**config.mk**
```make
export PLATFORM = asap7
export DESIGN_NAME = quad_enc_gen
export DESIGN_NICKNAME = d
export VERILOG_FILES = /design/src/rtl/quad_enc_gen.sv
export SDC_FILE = /design/constraint.sdc
export NUM_CORES = 1
export LEC_CHECK = 0
export BUFFER_PORTS_ARGS = -buffer_cell BUFx2_ASAP7_75t_R
export CAP_MARGIN = 30
export CORE_UTILIZATION = 54
export CORNER = BC
export CTS_CLUSTER_SIZE = 40
export DETAILED_ROUTE_END_ITERATION = 7
export HOLD_SLACK_MARGIN = 5.0
export PLACE_DENSITY = 0.85
export SLEW_MARGIN = 10
export SYNTH_ARGS = -nofsm -noshare
export SYNTH_HDL_FRONTEND = slang
export SYNTH_SLANG_ARGS = --single-unit
```
**constraint.sdc**
```tcl
# times in ps, capacitances in fF
create_clock -name clk -period 740 [get_ports clk]
set_input_delay 148 -clock clk [delete_from_list [all_inputs] [get_ports clk]]
set_output_delay 148 -clock clk [all_outputs]
set_load 5 [all_outputs]
```
**src/rtl/quad_enc_gen.sv**
```systemverilog
// quad_enc_gen: quadrature encoder line generator.
// Emits glitch-free registered A/B lines. Each command sets the edge-to-edge
// period (in prescaled fast ticks), the direction and the number of edges.
// It is used to drive the decoder inputs in loopback/self-test builds.
module quad_enc_gen #(
    parameter int PRESC_DIV = 64,
    parameter int PERIOD_W  = 22,
    parameter int STEP_W    = 16
) (
    input  logic                clk,
    input  logic                reset,
    input  logic                cmd_valid,
    output logic                cmd_ready,
    input  logic [PERIOD_W-1:0] cmd_period,
    input  logic [STEP_W-1:0]   cmd_steps,
    input  logic                cmd_dir,
    input  logic                abort,
    output logic                enc_a,
    output logic                enc_b,
    output logic                edge_pulse,
    output logic                busy,
    output logic                done,
    output logic [STEP_W-1:0]   edge_cnt
);

    localparam int                 PRESC_W   = (PRESC_DIV > 1) ? $clog2(PRESC_DIV) : 1;
    localparam logic [PRESC_W-1:0] PRESC_MAX = PRESC_W'(PRESC_DIV - 1);

    typedef enum logic {
        IDLE = 1'b0,
        RUN  = 1'b1
    } state_t;

    state_t               r_state;
    state_t               w_nextState;

    logic [PRESC_W-1:0]   r_presc;
    logic                 w_fastTick;

    logic [PERIOD_W-1:0]  r_periodM1;
    logic [PERIOD_W-1:0]  r_periodCnt;
    logic [STEP_W-1:0]    r_steps;
    logic                 r_dir;

    logic                 r_encA;
    logic                 r_encB;
    logic                 r_edgePulse;
    logic                 r_done;
    logic [STEP_W-1:0]    r_edgeCnt;

    logic                 w_accept;
    logic                 w_periodHit;
    logic                 w_edgeDue;
    logic [STEP_W-1:0]    w_cntNext;
    logic                 w_final;
    logic                 w_nextA;
    logic                 w_nextB;

    // Free-running prescaler. Commands never touch it, so edge timing is
    // always quantised to the same fast-tick grid.
    always_ff @(posedge clk) begin
        if (reset) begin
            r_presc <= '0;
        end else if (r_presc == PRESC_MAX) begin
            r_presc <= '0;
        end else begin
            r_presc <= r_presc + PRESC_W'(1);
        end
    end

    assign w_fastTick = (r_presc == PRESC_MAX);

    // Abort takes priority over a new command offered in the same cycle.
    assign w_accept = (r_state == IDLE) && cmd_valid && !abort;

    // An edge is due when the fast tick that completes the period arrives.
    // It is suppressed during an abort and in the cycle that reports done,
    // so the final edge can never be followed by a stray one.
    assign w_periodHit = (r_periodCnt == r_periodM1);
    assign w_edgeDue   = (r_state == RUN) && !abort && !r_done && w_fastTick && w_periodHit;

    // The edge count saturates, so continuous runs never wrap back to zero.
    assign w_cntNext = (r_edgeCnt == {STEP_W{1'b1}}) ? r_edgeCnt : r_edgeCnt + STEP_W'(1);
    assign w_final   = (r_steps != '0) && (w_cntNext == r_steps);

    // Next quadrature phase {A,B}. Exactly one line toggles per step.
    // Up:   00 -> 10 -> 11 -> 01 -> 00
    // Down: 00 -> 01 -> 11 -> 10 -> 00
    always_comb begin
        w_nextA = r_encA;
        w_nextB = r_encB;
        if (r_dir) begin
            w_nextA = ~r_encB;
            w_nextB = r_encA;
        end else begin
            w_nextA = r_encB;
            w_nextB = ~r_encA;
        end
    end

    // FSM state register.
    always_ff @(posedge clk) begin
        if (reset) begin
            r_state <= IDLE;
        end else begin
            r_state <= w_nextState;
        end
    end

    // FSM next-state logic. RUN is left when the done pulse is visible, so
    // the generator is ready again one cycle after the final edge.
    always_comb begin
        w_nextState = r_state;
        case (r_state)
            IDLE: begin
                if (w_accept) begin
                    w_nextState = RUN;
                end
            end
            RUN: begin
                if (abort || r_done) begin
                    w_nextState = IDLE;
                end
            end
            default: begin
                w_nextState = IDLE;
            end
        endcase
    end

    // FSM outputs: handshake and activity flags follow the state directly.
    always_comb begin
        cmd_ready = 1'b0;
        busy      = 1'b0;
        case (r_state)
            IDLE:    cmd_ready = 1'b1;
            RUN:     busy      = 1'b1;
            default: cmd_ready = 1'b0;
        endcase
    end

    // Latch the command on acceptance. The period is stored minus one, so
    // a zero request behaves as one tick and the compare can never wrap.
    always_ff @(posedge clk) begin
        if (reset) begin
            r_periodM1 <= '0;
            r_steps    <= '0;
            r_dir      <= 1'b0;
        end else if (w_accept) begin
            r_periodM1 <= (cmd_period == '0) ? '0 : cmd_period - PERIOD_W'(1);
            r_steps    <= cmd_steps;
            r_dir      <= cmd_dir;
        end
    end

    // Period counter. It restarts on each accept and is cleared on every
    // edge, so successive edges are exactly one period apart with no drift.
    always_ff @(posedge clk) begin
        if (reset) begin
            r_periodCnt <= '0;
        end else if (w_accept) begin
            r_periodCnt <= '0;
        end else if ((r_state == RUN) && w_fastTick) begin
            if (w_periodHit) begin
                r_periodCnt <= '0;
            end else begin
                r_periodCnt <= r_periodCnt + PERIOD_W'(1);
            end
        end
    end

    // Registered quadrature lines plus edge/done pulses. The lines hold
    // their phase between commands, so a reversed command steps back from
    // wherever the previous one stopped.
    always_ff @(posedge clk) begin
        if (reset) begin
            r_encA      <= 1'b0;
            r_encB      <= 1'b0;
            r_edgePulse <= 1'b0;
            r_done      <= 1'b0;
        end else begin
            r_edgePulse <= w_edgeDue;
            r_done      <= w_edgeDue && w_final;
            if (w_edgeDue) begin
                r_encA <= w_nextA;
                r_encB <= w_nextB;
            end
        end
    end

    // Edges emitted by the current or last command. The count holds after
    // completion or abort until the next command is accepted.
    always_ff @(posedge clk) begin
        if (reset) begin
            r_edgeCnt <= '0;
        end else if (w_accept) begin
            r_edgeCnt <= '0;
        end else if (w_edgeDue) begin
            r_edgeCnt <= w_cntNext;
        end
    end

    assign enc_a      = r_encA;
    assign enc_b      = r_encB;
    assign edge_pulse = r_edgePulse;
    assign done       = r_done;
    assign edge_cnt   = r_edgeCnt;

endmodule
```
**asap7_excerpts/config.mk**
```make
# Some lines of asap7/config.mk
# A value set with ?= is a default, which the design's own settings replace.
export DONT_USE_CELLS          = *x1p*_ASAP7* *xp*_ASAP7*
export DONT_USE_CELLS          += SDF* ICG*
export PLACE_DENSITY ?= 0.60
export MIN_ROUTING_LAYER       ?= M2
export MIN_CLK_ROUTING_LAYER   ?= M4
export MAX_ROUTING_LAYER       ?= M7
```
**asap7_excerpts/tech.lef**
```lef
# Some lines of asap7/lef/asap7_tech_1x_201209.lef
LAYER M2
  TYPE ROUTING ;
  DIRECTION HORIZONTAL ;
  WIDTH 0.018 ;
  PITCH 0.045 0.036 ;
END M2
LAYER M3
  TYPE ROUTING ;
  DIRECTION VERTICAL ;
  PITCH 0.036 ;
  WIDTH 0.018 ;
END M3
LAYER M4
  TYPE ROUTING ;
  DIRECTION HORIZONTAL ;
  PITCH 0.048 ;
  WIDTH 0.024 ;
END M4
LAYER M5
  TYPE ROUTING ;
  DIRECTION VERTICAL ;
  PITCH 0.048 ;
  WIDTH 0.024 ;
END M5
LAYER M6
  TYPE ROUTING ;
  DIRECTION HORIZONTAL ;
  PITCH 0.064 ;
  WIDTH 0.032 ;
END M6
LAYER M7
  TYPE ROUTING ;
  DIRECTION VERTICAL ;
  PITCH 0.064 ;
  WIDTH 0.032 ;
  TYPE ROUTING ;
  DIRECTION VERTICAL ;
END M7
# Some lines of asap7/lef/asap7sc7p5t_28_R_1x_220121a.lef
SITE asap7sc7p5t
  CLASS CORE ;
  SIZE 0.054 BY 0.270 ;
END asap7sc7p5t
```
**asap7_excerpts/setRC.tcl**
```tcl
# Some lines of asap7/setRC.tcl
# Resistance in kohm and capacitance in fF, per um of wire. Final timing uses extracted values instead.
set_layer_rc -layer M2 -resistance 4.62311E-02 -capacitance 1.84542E-01
set_layer_rc -layer M3 -resistance 3.63251E-02 -capacitance 1.53955E-01
set_layer_rc -layer M4 -resistance 2.03083E-02 -capacitance 1.89434E-01
set_layer_rc -layer M5 -resistance 1.93005E-02 -capacitance 1.71593E-01
set_layer_rc -layer M6 -resistance 1.18619E-02 -capacitance 1.76146E-01
set_layer_rc -layer M7 -resistance 1.25311E-02 -capacitance 1.47030E-01
set_wire_rc -signal -resistance 3.23151E-02 -capacitance 1.73323E-01
set_wire_rc -clock -resistance 5.13971E-02 -capacitance 1.44549E-01
```
**asap7_excerpts/cells.lib**
```liberty
/* An excerpt, not the whole library; the values are those that the flow read. It holds, for a
   selection of cell families, the type with the most total area after synthesis of the first run.
   Some cells of the worst setup path after layout of the first run are included. Some of that
   path's arcs have their delay table, with only the index points near the path's slews and loads.
   Of an arc's conditions, only those that set its delay on the path are kept. Units and nominal
   conditions, the same in each file, are given once. Everything else is left out. */
/* asap7/lib/NLDM/asap7sc7p5t_INVBUF_RVT_FF_nldm_220122.lib.gz */
library (asap7sc7p5t_INVBUF_RVT_FF_nldm_211120) {
  delay_model : table_lookup;
  capacitive_load_unit (1,ff);
  leakage_power_unit : "1pW";
  time_unit : "1ps";
  voltage_unit : "1V";
  nom_temperature : 0;
  nom_voltage : 0.77;
  operating_conditions (PVT_0P77V_0C) {
    process : 1;
    temperature : 0;
    voltage : 0.77;
  }
  lu_table_template (delay_template_7x7_x1) {
    variable_1 : input_net_transition;
    variable_2 : total_output_net_capacitance;
  }
  cell (BUFx2_ASAP7_75t_R) {
    area : 0.0729;
    pin (Y) {
      direction : output;
      function : "A";
      max_capacitance : 92.16;
      timing () {
        related_pin : "A";
        timing_sense : positive_unate;
        timing_type : combinational;
        cell_fall (delay_template_7x7_x1) {
          index_1 ("5, 10");
          index_2 ("1.44, 2.88, 5.76");
          values ( \
            "13.3951, 15.6055, 19.421", \
            "15.033, 17.2451, 21.0313" \
          );
        }
      }
    }
    pin (A) {
      direction : input;
      capacitance : 0.577042;
    }
  }
}
/* asap7/lib/NLDM/asap7sc7p5t_OA_RVT_FF_nldm_211120.lib.gz */
library (asap7sc7p5t_OA_RVT_FF_nldm_211120) {
  lu_table_template (delay_template_7x7_x1) {
    variable_1 : input_net_transition;
    variable_2 : total_output_net_capacitance;
  }
  cell (OAI22x1_ASAP7_75t_R) {
    area : 0.1458;
    leakage_power () {
      value : 120.078;
    }
    pin (Y) {
      direction : output;
      function : "(!A1 * !A2) + (!B1 * !B2)";
      max_capacitance : 46.08;
      timing () {
        related_pin : "B1";
        timing_sense : negative_unate;
        timing_type : combinational;
        when : "(A1 * !A2 * !B2)";
        cell_fall (delay_template_7x7_x1) {
          index_1 ("40, 80, 160, 320");
          index_2 ("0.72, 1.44");
          values ( \
            "12.1922, 14.174", \
            "14.8489, 17.4748", \
            "17.8819, 21.2531", \
            "20.5839, 25.2241" \
          );
        }
      }
    }
    pin (A1) {
      direction : input;
      capacitance : 1.19764;
    }
    pin (A2) {
      direction : input;
      capacitance : 1.33519;
    }
    pin (B1) {
      direction : input;
      capacitance : 1.10439;
    }
    pin (B2) {
      direction : input;
      capacitance : 1.24926;
    }
  }
}
/* asap7/lib/NLDM/asap7sc7p5t_SIMPLE_RVT_FF_nldm_211120.lib.gz */
library (asap7sc7p5t_SIMPLE_RVT_FF_nldm_250407) {
  lu_table_template (delay_template_7x7) {
    variable_1 : input_net_transition;
    variable_2 : total_output_net_capacitance;
  }
  cell (OR3x1_ASAP7_75t_R) {
    area : 0.08748;
    pin (Y) {
      direction : output;
      function : "(A) + (B) + (C)";
      max_capacitance : 46.08;
      timing () {
        related_pin : "C";
        timing_sense : positive_unate;
        timing_type : combinational;
        cell_fall (delay_template_7x7) {
          index_1 ("10, 20, 40");
          index_2 ("1.44, 2.88");
          values ( \
            "23.1986, 27.4568", \
            "24.8895, 29.1497", \
            "27.5249, 31.9081" \
          );
        }
      }
    }
    pin (A) {
      direction : input;
      capacitance : 0.653695;
    }
    pin (B) {
      direction : input;
      capacitance : 0.613187;
    }
    pin (C) {
      direction : input;
      capacitance : 0.646268;
    }
  }
  cell (OR3x2_ASAP7_75t_R) {
    area : 0.10206;
    pin (Y) {
      direction : output;
      function : "(A) + (B) + (C)";
      max_capacitance : 92.16;
      timing () {
        related_pin : "B";
        timing_sense : positive_unate;
        timing_type : combinational;
        cell_fall (delay_template_7x7) {
          index_1 ("40, 80");
          index_2 ("1.44, 2.88, 5.76");
          values ( \
            "31.377, 34.3458, 39.1263", \
            "37.87, 40.9262, 45.8467" \
          );
        }
      }
    }
    pin (A) {
      direction : input;
      capacitance : 0.654571;
    }
    pin (B) {
      direction : input;
      capacitance : 0.613134;
    }
    pin (C) {
      direction : input;
      capacitance : 0.643408;
    }
  }
  cell (OR4x1_ASAP7_75t_R) {
    area : 0.10206;
    pin (Y) {
      direction : output;
      function : "(A) + (B) + (C) + (D)";
      max_capacitance : 46.08;
      timing () {
        related_pin : "D";
        timing_sense : positive_unate;
        timing_type : combinational;
        cell_fall (delay_template_7x7) {
          index_1 ("10, 20, 40");
          index_2 ("1.44, 2.88, 5.76");
          values ( \
            "29.148, 33.85, 41.7729", \
            "30.6621, 35.3639, 43.2724", \
            "33.0999, 37.8695, 45.8455" \
          );
        }
      }
    }
    pin (A) {
      direction : input;
      capacitance : 0.65693;
    }
    pin (B) {
      direction : input;
      capacitance : 0.613645;
    }
    pin (C) {
      direction : input;
      capacitance : 0.612334;
    }
    pin (D) {
      direction : input;
      capacitance : 0.630443;
    }
  }
  cell (OR5x1_ASAP7_75t_R) {
    area : 0.11664;
    pin (Y) {
      direction : output;
      function : "(A) + (B) + (C) + (D) + (E)";
      max_capacitance : 46.08;
      timing () {
        related_pin : "E";
        timing_sense : positive_unate;
        timing_type : combinational;
        cell_fall (delay_template_7x7) {
          index_1 ("10, 20, 40");
          index_2 ("2.88, 5.76, 11.52");
          values ( \
            "40.6736, 49.1681, 63.9006", \
            "42.1233, 50.6051, 65.3382", \
            "44.5211, 53.0345, 67.7755" \
          );
        }
      }
    }
    pin (A) {
      direction : input;
      capacitance : 0.56734;
    }
    pin (B) {
      direction : input;
      capacitance : 0.522478;
    }
    pin (C) {
      direction : input;
      capacitance : 0.520474;
    }
    pin (D) {
      direction : input;
      capacitance : 0.52088;
    }
    pin (E) {
      direction : input;
      capacitance : 0.561649;
    }
  }
  cell (XNOR2x2_ASAP7_75t_R) {
    area : 0.16038;
    cell_leakage_power : 154.365;
    leakage_power () {
      value : 154.365;
    }
    pin (Y) {
      direction : output;
      function : "(A * B) + (!A * !B)";
      max_capacitance : 92.16;
    }
    pin (A) {
      direction : input;
      capacitance : 1.08224;
    }
    pin (B) {
      direction : input;
      capacitance : 1.01434;
    }
  }
}
/* asap7/lib/NLDM/asap7sc7p5t_SEQ_RVT_FF_nldm_220123.lib */
library (asap7sc7p5t_SEQ_RVT_FF_nldm_220123) {
  cell (DFFHQNx1_ASAP7_75t_R) {
    area : 0.2916;
    leakage_power () {
      value : 150.698;
    }
    pin (QN) {
      direction : output;
      function : "IQN";
      max_capacitance : 46.08;
    }
    pin (CLK) {
      direction : input;
      capacitance : 0.52201;
    }
    pin (D) {
      direction : input;
      capacitance : 0.62135;
    }
    ff (IQN,IQNN) {
      clocked_on : "CLK";
      next_state : "!D";
    }
  }
}
```
# Word-level counts from Yosys, hierarchy flattened
# Cells that the tools add are included.
[word_totals]
output_inout_bits = 22
regBits = 88
[classes]
n_reduce_logical = 16
mux = 10
eq_ne = 4
addsub = 4
bitwise = 3
[op_table]
columns = ["cell", "n"]
rows = [
  ["2-to-1 mux 22 bit", 2],
  ["adder 22 x 1 -> 22 bit, second input constant", 1],
  ["== test 22 bit", 1],
  ["zero test 22 bit", 1],
  ["subtractor 22 x 1 -> 22 bit, second input constant", 1],
  ["adder 16 x 1 -> 16 bit, second input constant", 1],
  ["== test 16 bit", 1],
  ["== test 16 bit, second input constant", 1],
  ["2-to-1 mux 16 bit", 1],
  ["nonzero test 16 bit", 1],
  ["logical AND 1 bit", 9],
  ["adder 6 x 1 -> 6 bit, second input constant", 1],
  ["== test 6 bit, second input constant", 1],
  ["2-to-1 mux 1 bit", 6],
  ["OR reduction 2 bit", 2],
  ["NOT 1 bit", 3],
  ["zero test 1 bit", 2],
  ["one-hot mux 1 bit (2 select lines)", 1],
  ["logical OR 1 bit", 1],
]

# Depth between registers and ports, before layout
# Gate-level depths: netlist of the first run.
[logic_depth]
depth_word = 6
depth_mapped = 10

# Worst setup path before layout of the first run
# OpenSTA, ideal clock, no wires.
[synth_timing]
kind = "input port to flip-flop"
startpoint = "input cmd_period[3]"
endpoint = "register r_periodM1[10]"
cell_stages = 9
t_arrival_ps = 370.8
slack_ps = 357.2
n_path_buf = 2
path_cell_list = "OR4x1 OR5x1 BUFx6f OR3x2 OR4x1 OR3x1 OAI21x1 BUFx6f OAI22x1"
[synth_between]
elab_chain_len = 2
elab_cells_between_ends = 3
cone_classes = "add/sub: 1; mux: 1; reduce/logical: 1"
[synth_rtl]
columns = ["element", "line_no", "rtl"]
rows = [
  ["start, declared", "14", "input logic [PERIOD_W-1:0] cmd_period,"],
  ["subtractor 22 x 1 -> 22 bit / zero test 22 bit (equally long branches)", "150", "r_periodM1 <= (cmd_period == '0) ? '0 : cmd_period - PERIOD_W'(1);"],
  ["2-to-1 mux 22 bit (*)", "150", ""],
  ["end signal, assigned", "150", ""],
  ["end, declared", "40", "logic [PERIOD_W-1:0] r_periodM1;"],
]
# Every way passes the cells marked *; elsewhere a longest branch is shown, timed or not.
# A chain may end at the register's enable or synchronous reset.

# Worst setup path after layout of the first run
[layout_timing]
startpoint = "input cmd_period[0]"
endpoint = "register r_periodM1[3]"
# The elaborated chain is that of the path after synthesis.

# Use of the excerpt's cells after synthesis of the first run
[synth_cell_usage]
columns = ["cell_type", "n", "area_um2"]
rows = [
  ["DFFHQNx1", 88, 25.661],
  ["XNOR2x2", 37, 5.934],
  ["OAI22x1", 20, 2.916],
  ["OR3x1", 29, 2.537],
  ["OR4x1", 16, 1.633],
  ["BUFx2", 22, 1.604],
  ["OR5x1", 7, 0.816],
  ["OR3x2", 1, 0.102],
  ["types not in the excerpt (24)", 294, 28.285],
  ["all cells", 514, 69.488],
]

# Cell delays on the worst setup path of the routed design of the first run
# With extracted wires. A load is pins plus wire; the timer also models wire resistance, so a delay can differ from the table's value at that load.
[layout_launch]
kind = "input port to flip-flop"
input_arrival_ps = 148.0
[layout_path_arcs]
columns = ["cell_type", "pins", "edge_in_out", "wire_delay_in_ps", "input_transition_ps", "output_load_fF", "arc_delay_ps", "t_out_ps"]
rows = [
  ["BUFx2", "A -> Y", "fall -> fall", 0.0, 0.1, 5.53, 17.2, 165.3],
  ["OR4x1", "A -> Y", "fall -> fall", 0.4, 17.7, 3.83, 34.7, 200.4],
  ["OR5x1", "E -> Y", "fall -> fall", 0.6, 26.6, 8.01, 56.4, 257.3],
  ["OR3x2", "B -> Y", "fall -> fall", 1.5, 50.4, 4.20, 38.1, 297.0],
  ["OR4x1", "D -> Y", "fall -> fall", 0.3, 18.5, 3.70, 37.3, 334.5],
  ["OR3x1", "C -> Y", "fall -> fall", 0.2, 25.7, 1.73, 26.5, 361.2],
  ["OAI21x1", "A2 -> Y", "fall -> rise", 0.1, 14.0, 24.52, 67.9, 429.3],
  ["OAI22x1", "B1 -> Y", "rise -> fall", 6.3, 154.5, 0.82, 18.1, 453.7],
]
[layout_path_end]
t_arrival_ps = 453.8
required_ps = 782.7
slack_ps = 328.9

==> flow_summary_export.csv, run 1 <==
group,metric,value,unit
synth,ys_top_cells_by_area,"DFFHQNx1 (37%), XNOR2x2 (8.5%), XOR2x2 (4.6%), OAI22x1 (4.2%), OR3x1 (3.7%)",
clock_network,htree_levels,3,
finish,multi_input_area,39.6,um2
synth,syn-num-nets,557,
synth,synth-compound-area-share,19.3,%
drt,drtIter0Drc,102,
floorplan,rows,41,
global_route,grt_pass1_vias,4465,
synth,syn_avg_cell_area,0.135,um2
placement,dpl.hpwl,968,um
clock_network,cts-buffers-inserted,9,
worst_hold_path,min-delay-start,"r_periodM1[20]",
synth,yosysMostFrequentCell,"DFFHQNx1",
power_and_ir_drop,p_leak,49.3,nW
placement,place.gp.congestion,0.543,
critical_path,startpoint_type,"primary input",
synth,synthCells,514,
floorplan,die-area,178,um2
sta,final_hold_viol_count,0,
critical_path,arrival,454,ps
critical_path,cp_max_fo,20,
flow_run,cap_viol_max_count,0,
synth,ys_seq_area_share,36.9,%
critical_path,crit_start,"cmd_period[0]",
sta,setup_ws,329,ps
drt,drc,0,
clock_network,cts_sinks,88,
synth,synth_commonest_cells,"DFFHQNx1 (88), INVx1 (49), XNOR2x2 (37)",
synth,synth_xor_area_share,13.2,%
synth,synthFlopType,"DFFHQNx1",
critical_path,ff2ff_setup_slack,419,ps
sta,relSlewSlack,51.7,%
sta,fin_skew,3.83,ps
sta,min_period_over_period,55.6,%
sta,setup_viol,0,
global_route,grt.overflow.total,0,
outcome,status,"completed",
synth,synth_area_leader_cell,"DFFHQNx1",
global_route,grt.busiest_layer,"M2",
synth,synth_adder_area_share,0,%
synth,yosys.area_share.simple,24.5,%
critical_path,reg2reg_to,"done",
worst_hold_path,holdCritPathClass,"flip-flop to flip-flop",
sta,fmax,2430,MHz
floorplan,start_util,55.6,%
power_and_ir_drop,ir_worst_vdd,2.58,mV
finish,drive_above_1_share,38.1,%
clock_network,clockBufferDepth,2,
clock_network,clk_latency,49,ps
sta,setup_tns,0,ps
drt,vias_per_cell,7.32,
drt,drt_wl_total,1240,um
global_route,m2_usage,20.4,%
finish,final_cells,651,
finish,regArea,25.7,um2
global_route,use_m3,16.8,%
critical_path,required,783,ps
global_route,grt_util_all_layers,8.68,%
clock_network,cts_tree,"built",
clock_network,cts_setup_buffers,0,
drt,vias,4767,
floorplan,die_h,13.3,um
finish,fill_cells,624,
synth,ys_async_sr_fraction,0,%
synth,synth_cell_types,32,
power_and_ir_drop,p_per_area,4940,nW/um2
floorplan,die_width,13.3,um
placement,io_buffers,64,
critical_path,crit_type,"primary input to flip-flop",
sta,grt_setup_unrepaired,"false",
global_route,grt_first_pass_wirelength,2060,um
drt,wl_per_cell,1.91,um
synth,netlist_area,69.5,um2
global_route,grt_max_degree,22,
global_route,grt.m4_usage,2.64,%
synth,synth_comb_area_leader,"simple AND/OR/NAND/NOR gates",
sta,slew_viol_final,0,
worst_hold_path,hold_depth,1,
finish,antennaDiodeCount,0,
floorplan,io_pins,65,
synth,synth_top_area_share,36.9,%
floorplan,core,125,um2
critical_path,timing.rr.start,"edge_cnt[1]",
clock_network,ctsResizeCount,0,
sta,min_period,411,ps
drt,postRouteAntennaNets,0,
finish,final_nets,608,
sta,worst_pin_slew,154,ps
clock_network,holdBufCountCts,0,
critical_path,r2r_cells,7,
critical_path,worstSetupEndpointType,"flip-flop",
synth,ys_ff_latch,88,
worst_hold_path,min_to,"r_periodM1[20]",
sta,hold-worst-slack,36.8,ps
placement,preCtsSetupSlack,276,ps
clock_network,root_buffer,"BUFx4",
placement,dpl.cell_count,636,
drt,dr.pass1.iters,3,
synth,synth_warnings,1,
clock_network,clk_pin_slew,21,ps
finish,area_growth,11.3,%
-- registers in the layout, indices dropped and copies added, names as in the netlist --
signal / count
r_steps: 16
enc_b: 1
edge_cnt: 16
r_presc: 6
enc_a: 1
r_state: 1
edge_pulse: 1
r_periodCnt: 22
done: 1
r_periodM1: 22
r_dir: 1
-- cells in the final DEF (no fill, tap or decap), drive strengths merged, types with 14 or more instances in the layout --
| cell type | n |
|---|---|
| OA21 | 18 |
| XOR2 | 20 |
| DFFHQN | 88 |
| BUF | 80 |
| OAI22 | 20 |
| AND3 | 25 |
| NAND2 | 21 |
| AO32 | 18 |
| XNOR2 | 37 |
| OR2 | 21 |
| AND2 | 26 |
| NOR2 | 14 |
| OR3 | 30 |
| OAI21 | 21 |
| INV | 50 |
| OR4 | 16 |
-- worst max path at each step --
| stage | endpoint | cells after the start |
|---|---|---|
| 6_report | r_periodM1[3] | 8 |
| 2_1_floorplan | r_periodM1[10] | 9 |
| 5_1_grt | r_periodM1[3] | 8 |
| 4_1_cts | r_periodM1[3] | 8 |
| 3_5_place_dp | r_periodM1[3] | 8 |
| 3_3_place_gp | r_periodM1[1] | 8 |
-- layer usage --
metal / routed length [um] / part of all wire, %
M3: 592 / 48
M4: 115 / 9.3
M5: 35 / 2.8
M6: 0 / 0
M2: 497 / 40
M7: 0 / 0
-- through the flow --
stage	util [%]	area, um2	power, mW
finish	61.9	77.4	0.382
global route	61.9	77.4	0.389
CTS	61.9	77.4	0.382
detailed placement	59.9	74.9	0.238
global placement	59.6	74.4	0.236
floorplan	-	69.5	0.228
-- cells by family after synthesis --
group | count (synthesis)
DFF | 88
AOI/OAI and AO/OA | 112
and+or+nand+nor | 182
buffers and inverters | 75
xor gates and xnor gates | 57
-- final cells by class --
| cell class | instances | area share, % |
|---|---|---|
| repair buffers | 66 | 6.63 |
| multi-input cells | 351 | 51.1 |
| flip-flops and latches | 88 | 33.2 |
| well taps | 82 | 3.09 |
| inverters | 49 | 2.77 |
| clock inverters | 1 | 0.132 |
| clock buffers | 14 | 3.07 |
-- power by group --
part | internal, mW | total (mW) | leakage (nW) | switching (mW)
sequential | 0.184 | 0.189 | 14.4 | 0.00495
clock | 0.0874 | 0.151 | 2.22 | 0.0633
combinational | 0.0229 | 0.0421 | 32.7 | 0.0192
total | 0.295 | 0.382 | 49.3 | 0.0874
-- worst max-delay path, cell delays in order --
cell	delay, ps
BUFx2	17
OR4x1	35
OR5x1	56
OR3x2	38
OR4x1	37
OR3x1	26
OAI21x1	68
OAI22x1	18
Note: power is estimated with default switching activity, not from simulation.
==> run 2: changes to the inputs <==
--- a/config.mk
+++ b/config.mk
@@ -5,14 +5,15 @@
 export SDC_FILE = /design/constraint.sdc
 export NUM_CORES = 1
 export LEC_CHECK = 0
+export ABC_AREA = 1
 export BUFFER_PORTS_ARGS = -buffer_cell BUFx2_ASAP7_75t_R
 export CAP_MARGIN = 30
-export CORE_UTILIZATION = 54
+export CORE_UTILIZATION = 53
 export CORNER = BC
 export CTS_CLUSTER_SIZE = 40
 export DETAILED_ROUTE_END_ITERATION = 7
 export HOLD_SLACK_MARGIN = 5.0
-export PLACE_DENSITY = 0.85
+export PLACE_DENSITY = 0.87
 export SLEW_MARGIN = 10
 export SYNTH_ARGS = -nofsm -noshare
 export SYNTH_HDL_FRONTEND = slang
==> constraint.sdc (replaced) <==
# times in ps, capacitances in fF
create_clock -name clk -period 350 [get_ports clk]
set_input_delay 70 -clock clk [delete_from_list [all_inputs] [get_ports clk]]
set_output_delay 70 -clock clk [all_outputs]
set_load 5 [all_outputs]
==> run 2 against run 1 <==
Effect of this change: first-iteration DRC count increased by 9.8%; combinational power is 140% higher; synthesized cell count grew 5.1%; cell area grew 5.3%; worst setup slack lost 250 ps; sequential power rose by 110%; largest power group unchanged; via count shrank 1.1%; hold slack lost 10 ps.
==> flow_summary_export.csv, run 2 <==
group,metric,value,unit
finish,final_area,81.5,um2
sta,min_period_over_period,77.0,%
drt,drtIter0Drc,112,
critical_path,critical-path-slowest-cell,"DFFHQNx1",
placement,dpl.hpwl,994,um
sta,fin_skew,4.09,ps
sta,setup_tns,0,ps
placement,place_area,78.8,um2
critical_path,startpoint_type,"flip-flop",
drt,drc,0,
floorplan,start_util,55.0,%
clock_network,cts_sinks,88,
clock_network,cts_setup_buffers,0,
sta,worst_pin_slew,92.8,ps
clock_network,holdBufCountCts,0,
synth,syn-num-nets,583,
sta,min_period,270,ps
drt,m4_length,100,um
synth,netlist_area,72.4,um2
sta,slew_viol_final,0,
power_and_ir_drop,p_sw,206,uW
drt,dr_wl_m3,623,um
clock_network,root_buffer,"BUFx4",
synth,ys_ff_latch,88,
global_route,grt_pass1_vias,4634,
synth,syn_avg_cell_area,0.134,um2
flow_run,cap_viol_max_count,0,
power_and_ir_drop,internal-power,586,uW
floorplan,core,132,um2
sta,setup_viol,0,
critical_path,crit_type,"flip-flop to flip-flop",
synth,synth_area_leader_cell,"DFFHQNx1",
drt,dr.pass1.iters,3,
clock_network,clockBufferDepth,2,
drt,postRouteAntennaNets,0,
floorplan,die_width,13.7,um
floorplan,die_h,13.7,um
global_route,grt_util_all_layers,8.51,%
critical_path,crit_start,"r_presc[0]",
worst_hold_path,min-delay-start,"cmd_period[0]",
clock_network,cts_tree,"built",
clock_network,ctsResizeCount,0,
clock_network,htree_levels,3,
synth,ys_async_sr_fraction,0,%
global_route,grt_first_pass_wirelength,2110,um
finish,fill_cells,651,
critical_path,max_stage_delay,47,ps
finish,drive_above_1_share,35.0,%
critical_path,cpMostUsedCell,"NOR2x1",
synth,synthFlopType,"DFFHQNx1",
critical_path,worstSetupEndpointType,"flip-flop",
power_and_ir_drop,p_leak,50.9,nW
placement,io_buffers,64,
finish,multi_input_area,42.2,um2
floorplan,rows,42,
finish,regArea,25.7,um2
finish,area_growth,12.6,%
finish,antennaDiodeCount,0,
global_route,grt.overflow.total,0,
floorplan,io_pins,65,
critical_path,cp_cell_sequence,"NOR2x1 > NAND3x1 > OR4x1 > NOR3x1 > NOR2x1 > BUFx3 > INVx1 > AO21x1 > NOR2x1",
power_and_ir_drop,comb_power_share,12.5,%
sta,grt_setup_unrepaired,"false",
finish,final_nets,649,
finish,reg_top3,"r_periodCnt x22, r_periodM1 x22",
power_and_ir_drop,pwr-share-clk,37.3,%
drt,vias_per_cell,6.78,
sta,relSlewSlack,71.0,%
finish,layout_commonest_cell,"DFFHQNx1",
drt,drt_wl_total,1270,um
clock_network,clk_pin_slew,22,ps
drt,wl_per_cell,1.83,um
worst_hold_path,holdCritPathClass,"primary input to flip-flop",
synth,ys_seq_area_share,35.5,%
synth,synth_top_area_share,35.5,%
synth,ys_top_cells_by_area,"DFFHQNx1 (35%), XOR2x2 (12%), NOR2x1 (6.2%), NAND2x1 (5.2%), INVx1 (4.2%)",
power_and_ir_drop,ir_worst_vdd,4.23,mV
placement,place.gp.congestion,0.572,
finish,final_cell_mix,"DFFHQNx1 (88), INVx1 (70), BUFx2 (64)",
synth,synthCells,540,
synth,synth_commonest_cells,"DFFHQNx1 (88), INVx1 (70), XOR2x2 (53)",
critical_path,arrival,311,ps
global_route,grt_max_degree,32,
synth,yosysMostFrequentCell,"DFFHQNx1",
synth,synth_warnings,1,
critical_path,required,392,ps
floorplan,die-area,187,um2
synth,synth_cell_types,35,
power_and_ir_drop,pwr-share-seq,50.2,%
clock_network,cts-buffers-inserted,9,
drt,drt-m2-wl,501,um
critical_path,timing.rr.start,"r_presc[0]",
outcome,status,"completed",
sta,fmax,3710,MHz
critical_path,cp_max_fo,13,
power_and_ir_drop,sw_frac_of_total,26.0,%
sta,final_hold_viol_count,0,
clock_network,clk_latency,50,ps
power_and_ir_drop,p_per_area,9730,nW/um2
drt,vias,4715,
## run 2: changes by cell type after synthesis, sizes merged, moves of 11 or more
cell,delta
OR2,-15
INV,+27
NAND2,+28
BUF,-12
AO32,-15
AO22,+16
NOR2,+41
XOR2,+33
AO21,+13
OR3,-28
AND2,-11
XNOR2,-36
## run 2: final timing paths
kind	end	slack (ps)	depth (start not counted)
worst max-delay path	r_periodCnt[19]	80	9
worst min-delay path	r_periodM1[0]	27	2
worst max register to register	r_periodCnt[19]	80	9
worst min register to register	r_periodM1[2]	38	1
## run 2: worst max-delay path: cells and delay by family, from the launching register on
family | cells | cell delay, ps
flip-flops | 1 | 47
AO/OA/AOI/OAI | 1 | 23
AND/OR/NAND/NOR | 6 | 139
buffers and inverters | 2 | 49
## run 2: layout make-up
class | instances | area share, %
inverters | 76 | 4.20
well taps | 84 | 3.01
repair buffers | 69 | 6.26
clock inverters | 4 | 1.06
multi-input cells | 362 | 51.7
flip-flops and latches | 88 | 31.5
clock buffers | 12 | 2.24
## run 2: power groups by stage
| stage | Sequential [mW] | Clock, mW | Combinational, mW |
|---|---|---|---|
| 3_5_place_dp | 0.413 | 0 | 0.0990 |
| 2_1_floorplan | 0.412 | 0 | 0.0786 |
| 3_3_place_gp | 0.413 | 0 | 0.0978 |
| 4_1_cts | 0.398 | 0.298 | 0.0995 |
| 6_report | 0.398 | 0.296 | 0.0993 |
| 5_1_grt | 0.398 | 0.309 | 0.104 |
## run 2: metrics by stage
stage | worst slack [ps] | util (%) | std cells | total power [mW] | hold WS (ps)
after detailed placement | 79.3 | 59.9 | 679 | 0.512 | 37.5
after global placement | 83.7 | 59.9 | 679 | 0.511 | 37.4
after global routing | 69.7 | 61.9 | 695 | 0.811 | 23.1
final | 80.3 | 61.9 | 695 | 0.793 | 26.7
after CTS | 83.9 | 61.9 | 695 | 0.796 | 26.3
after floorplan | 111 | - | 540 | 0.491 | 36.0
## run 2: logic make-up after synthesis
group | after synthesis | synth area share (%)
DFF | 88 | 35.5
and+or+nand+nor | 182 | 25.9
buffers and inverters | 90 | 6.27
AOI/OAI and AO/OA | 126 | 20.4
xor gates and xnor gates | 54 | 12.0
## run 2: routing by layer
layer	up-vias	part of all wire, %	GRT usage [%]
M7	-	0	0
M6	0	0	0
M5	0	3.7	3.12
M4	45	7.9	2.60
M3	247	49	17.0
M2	2512	39	18.7
M1	1911	-	-
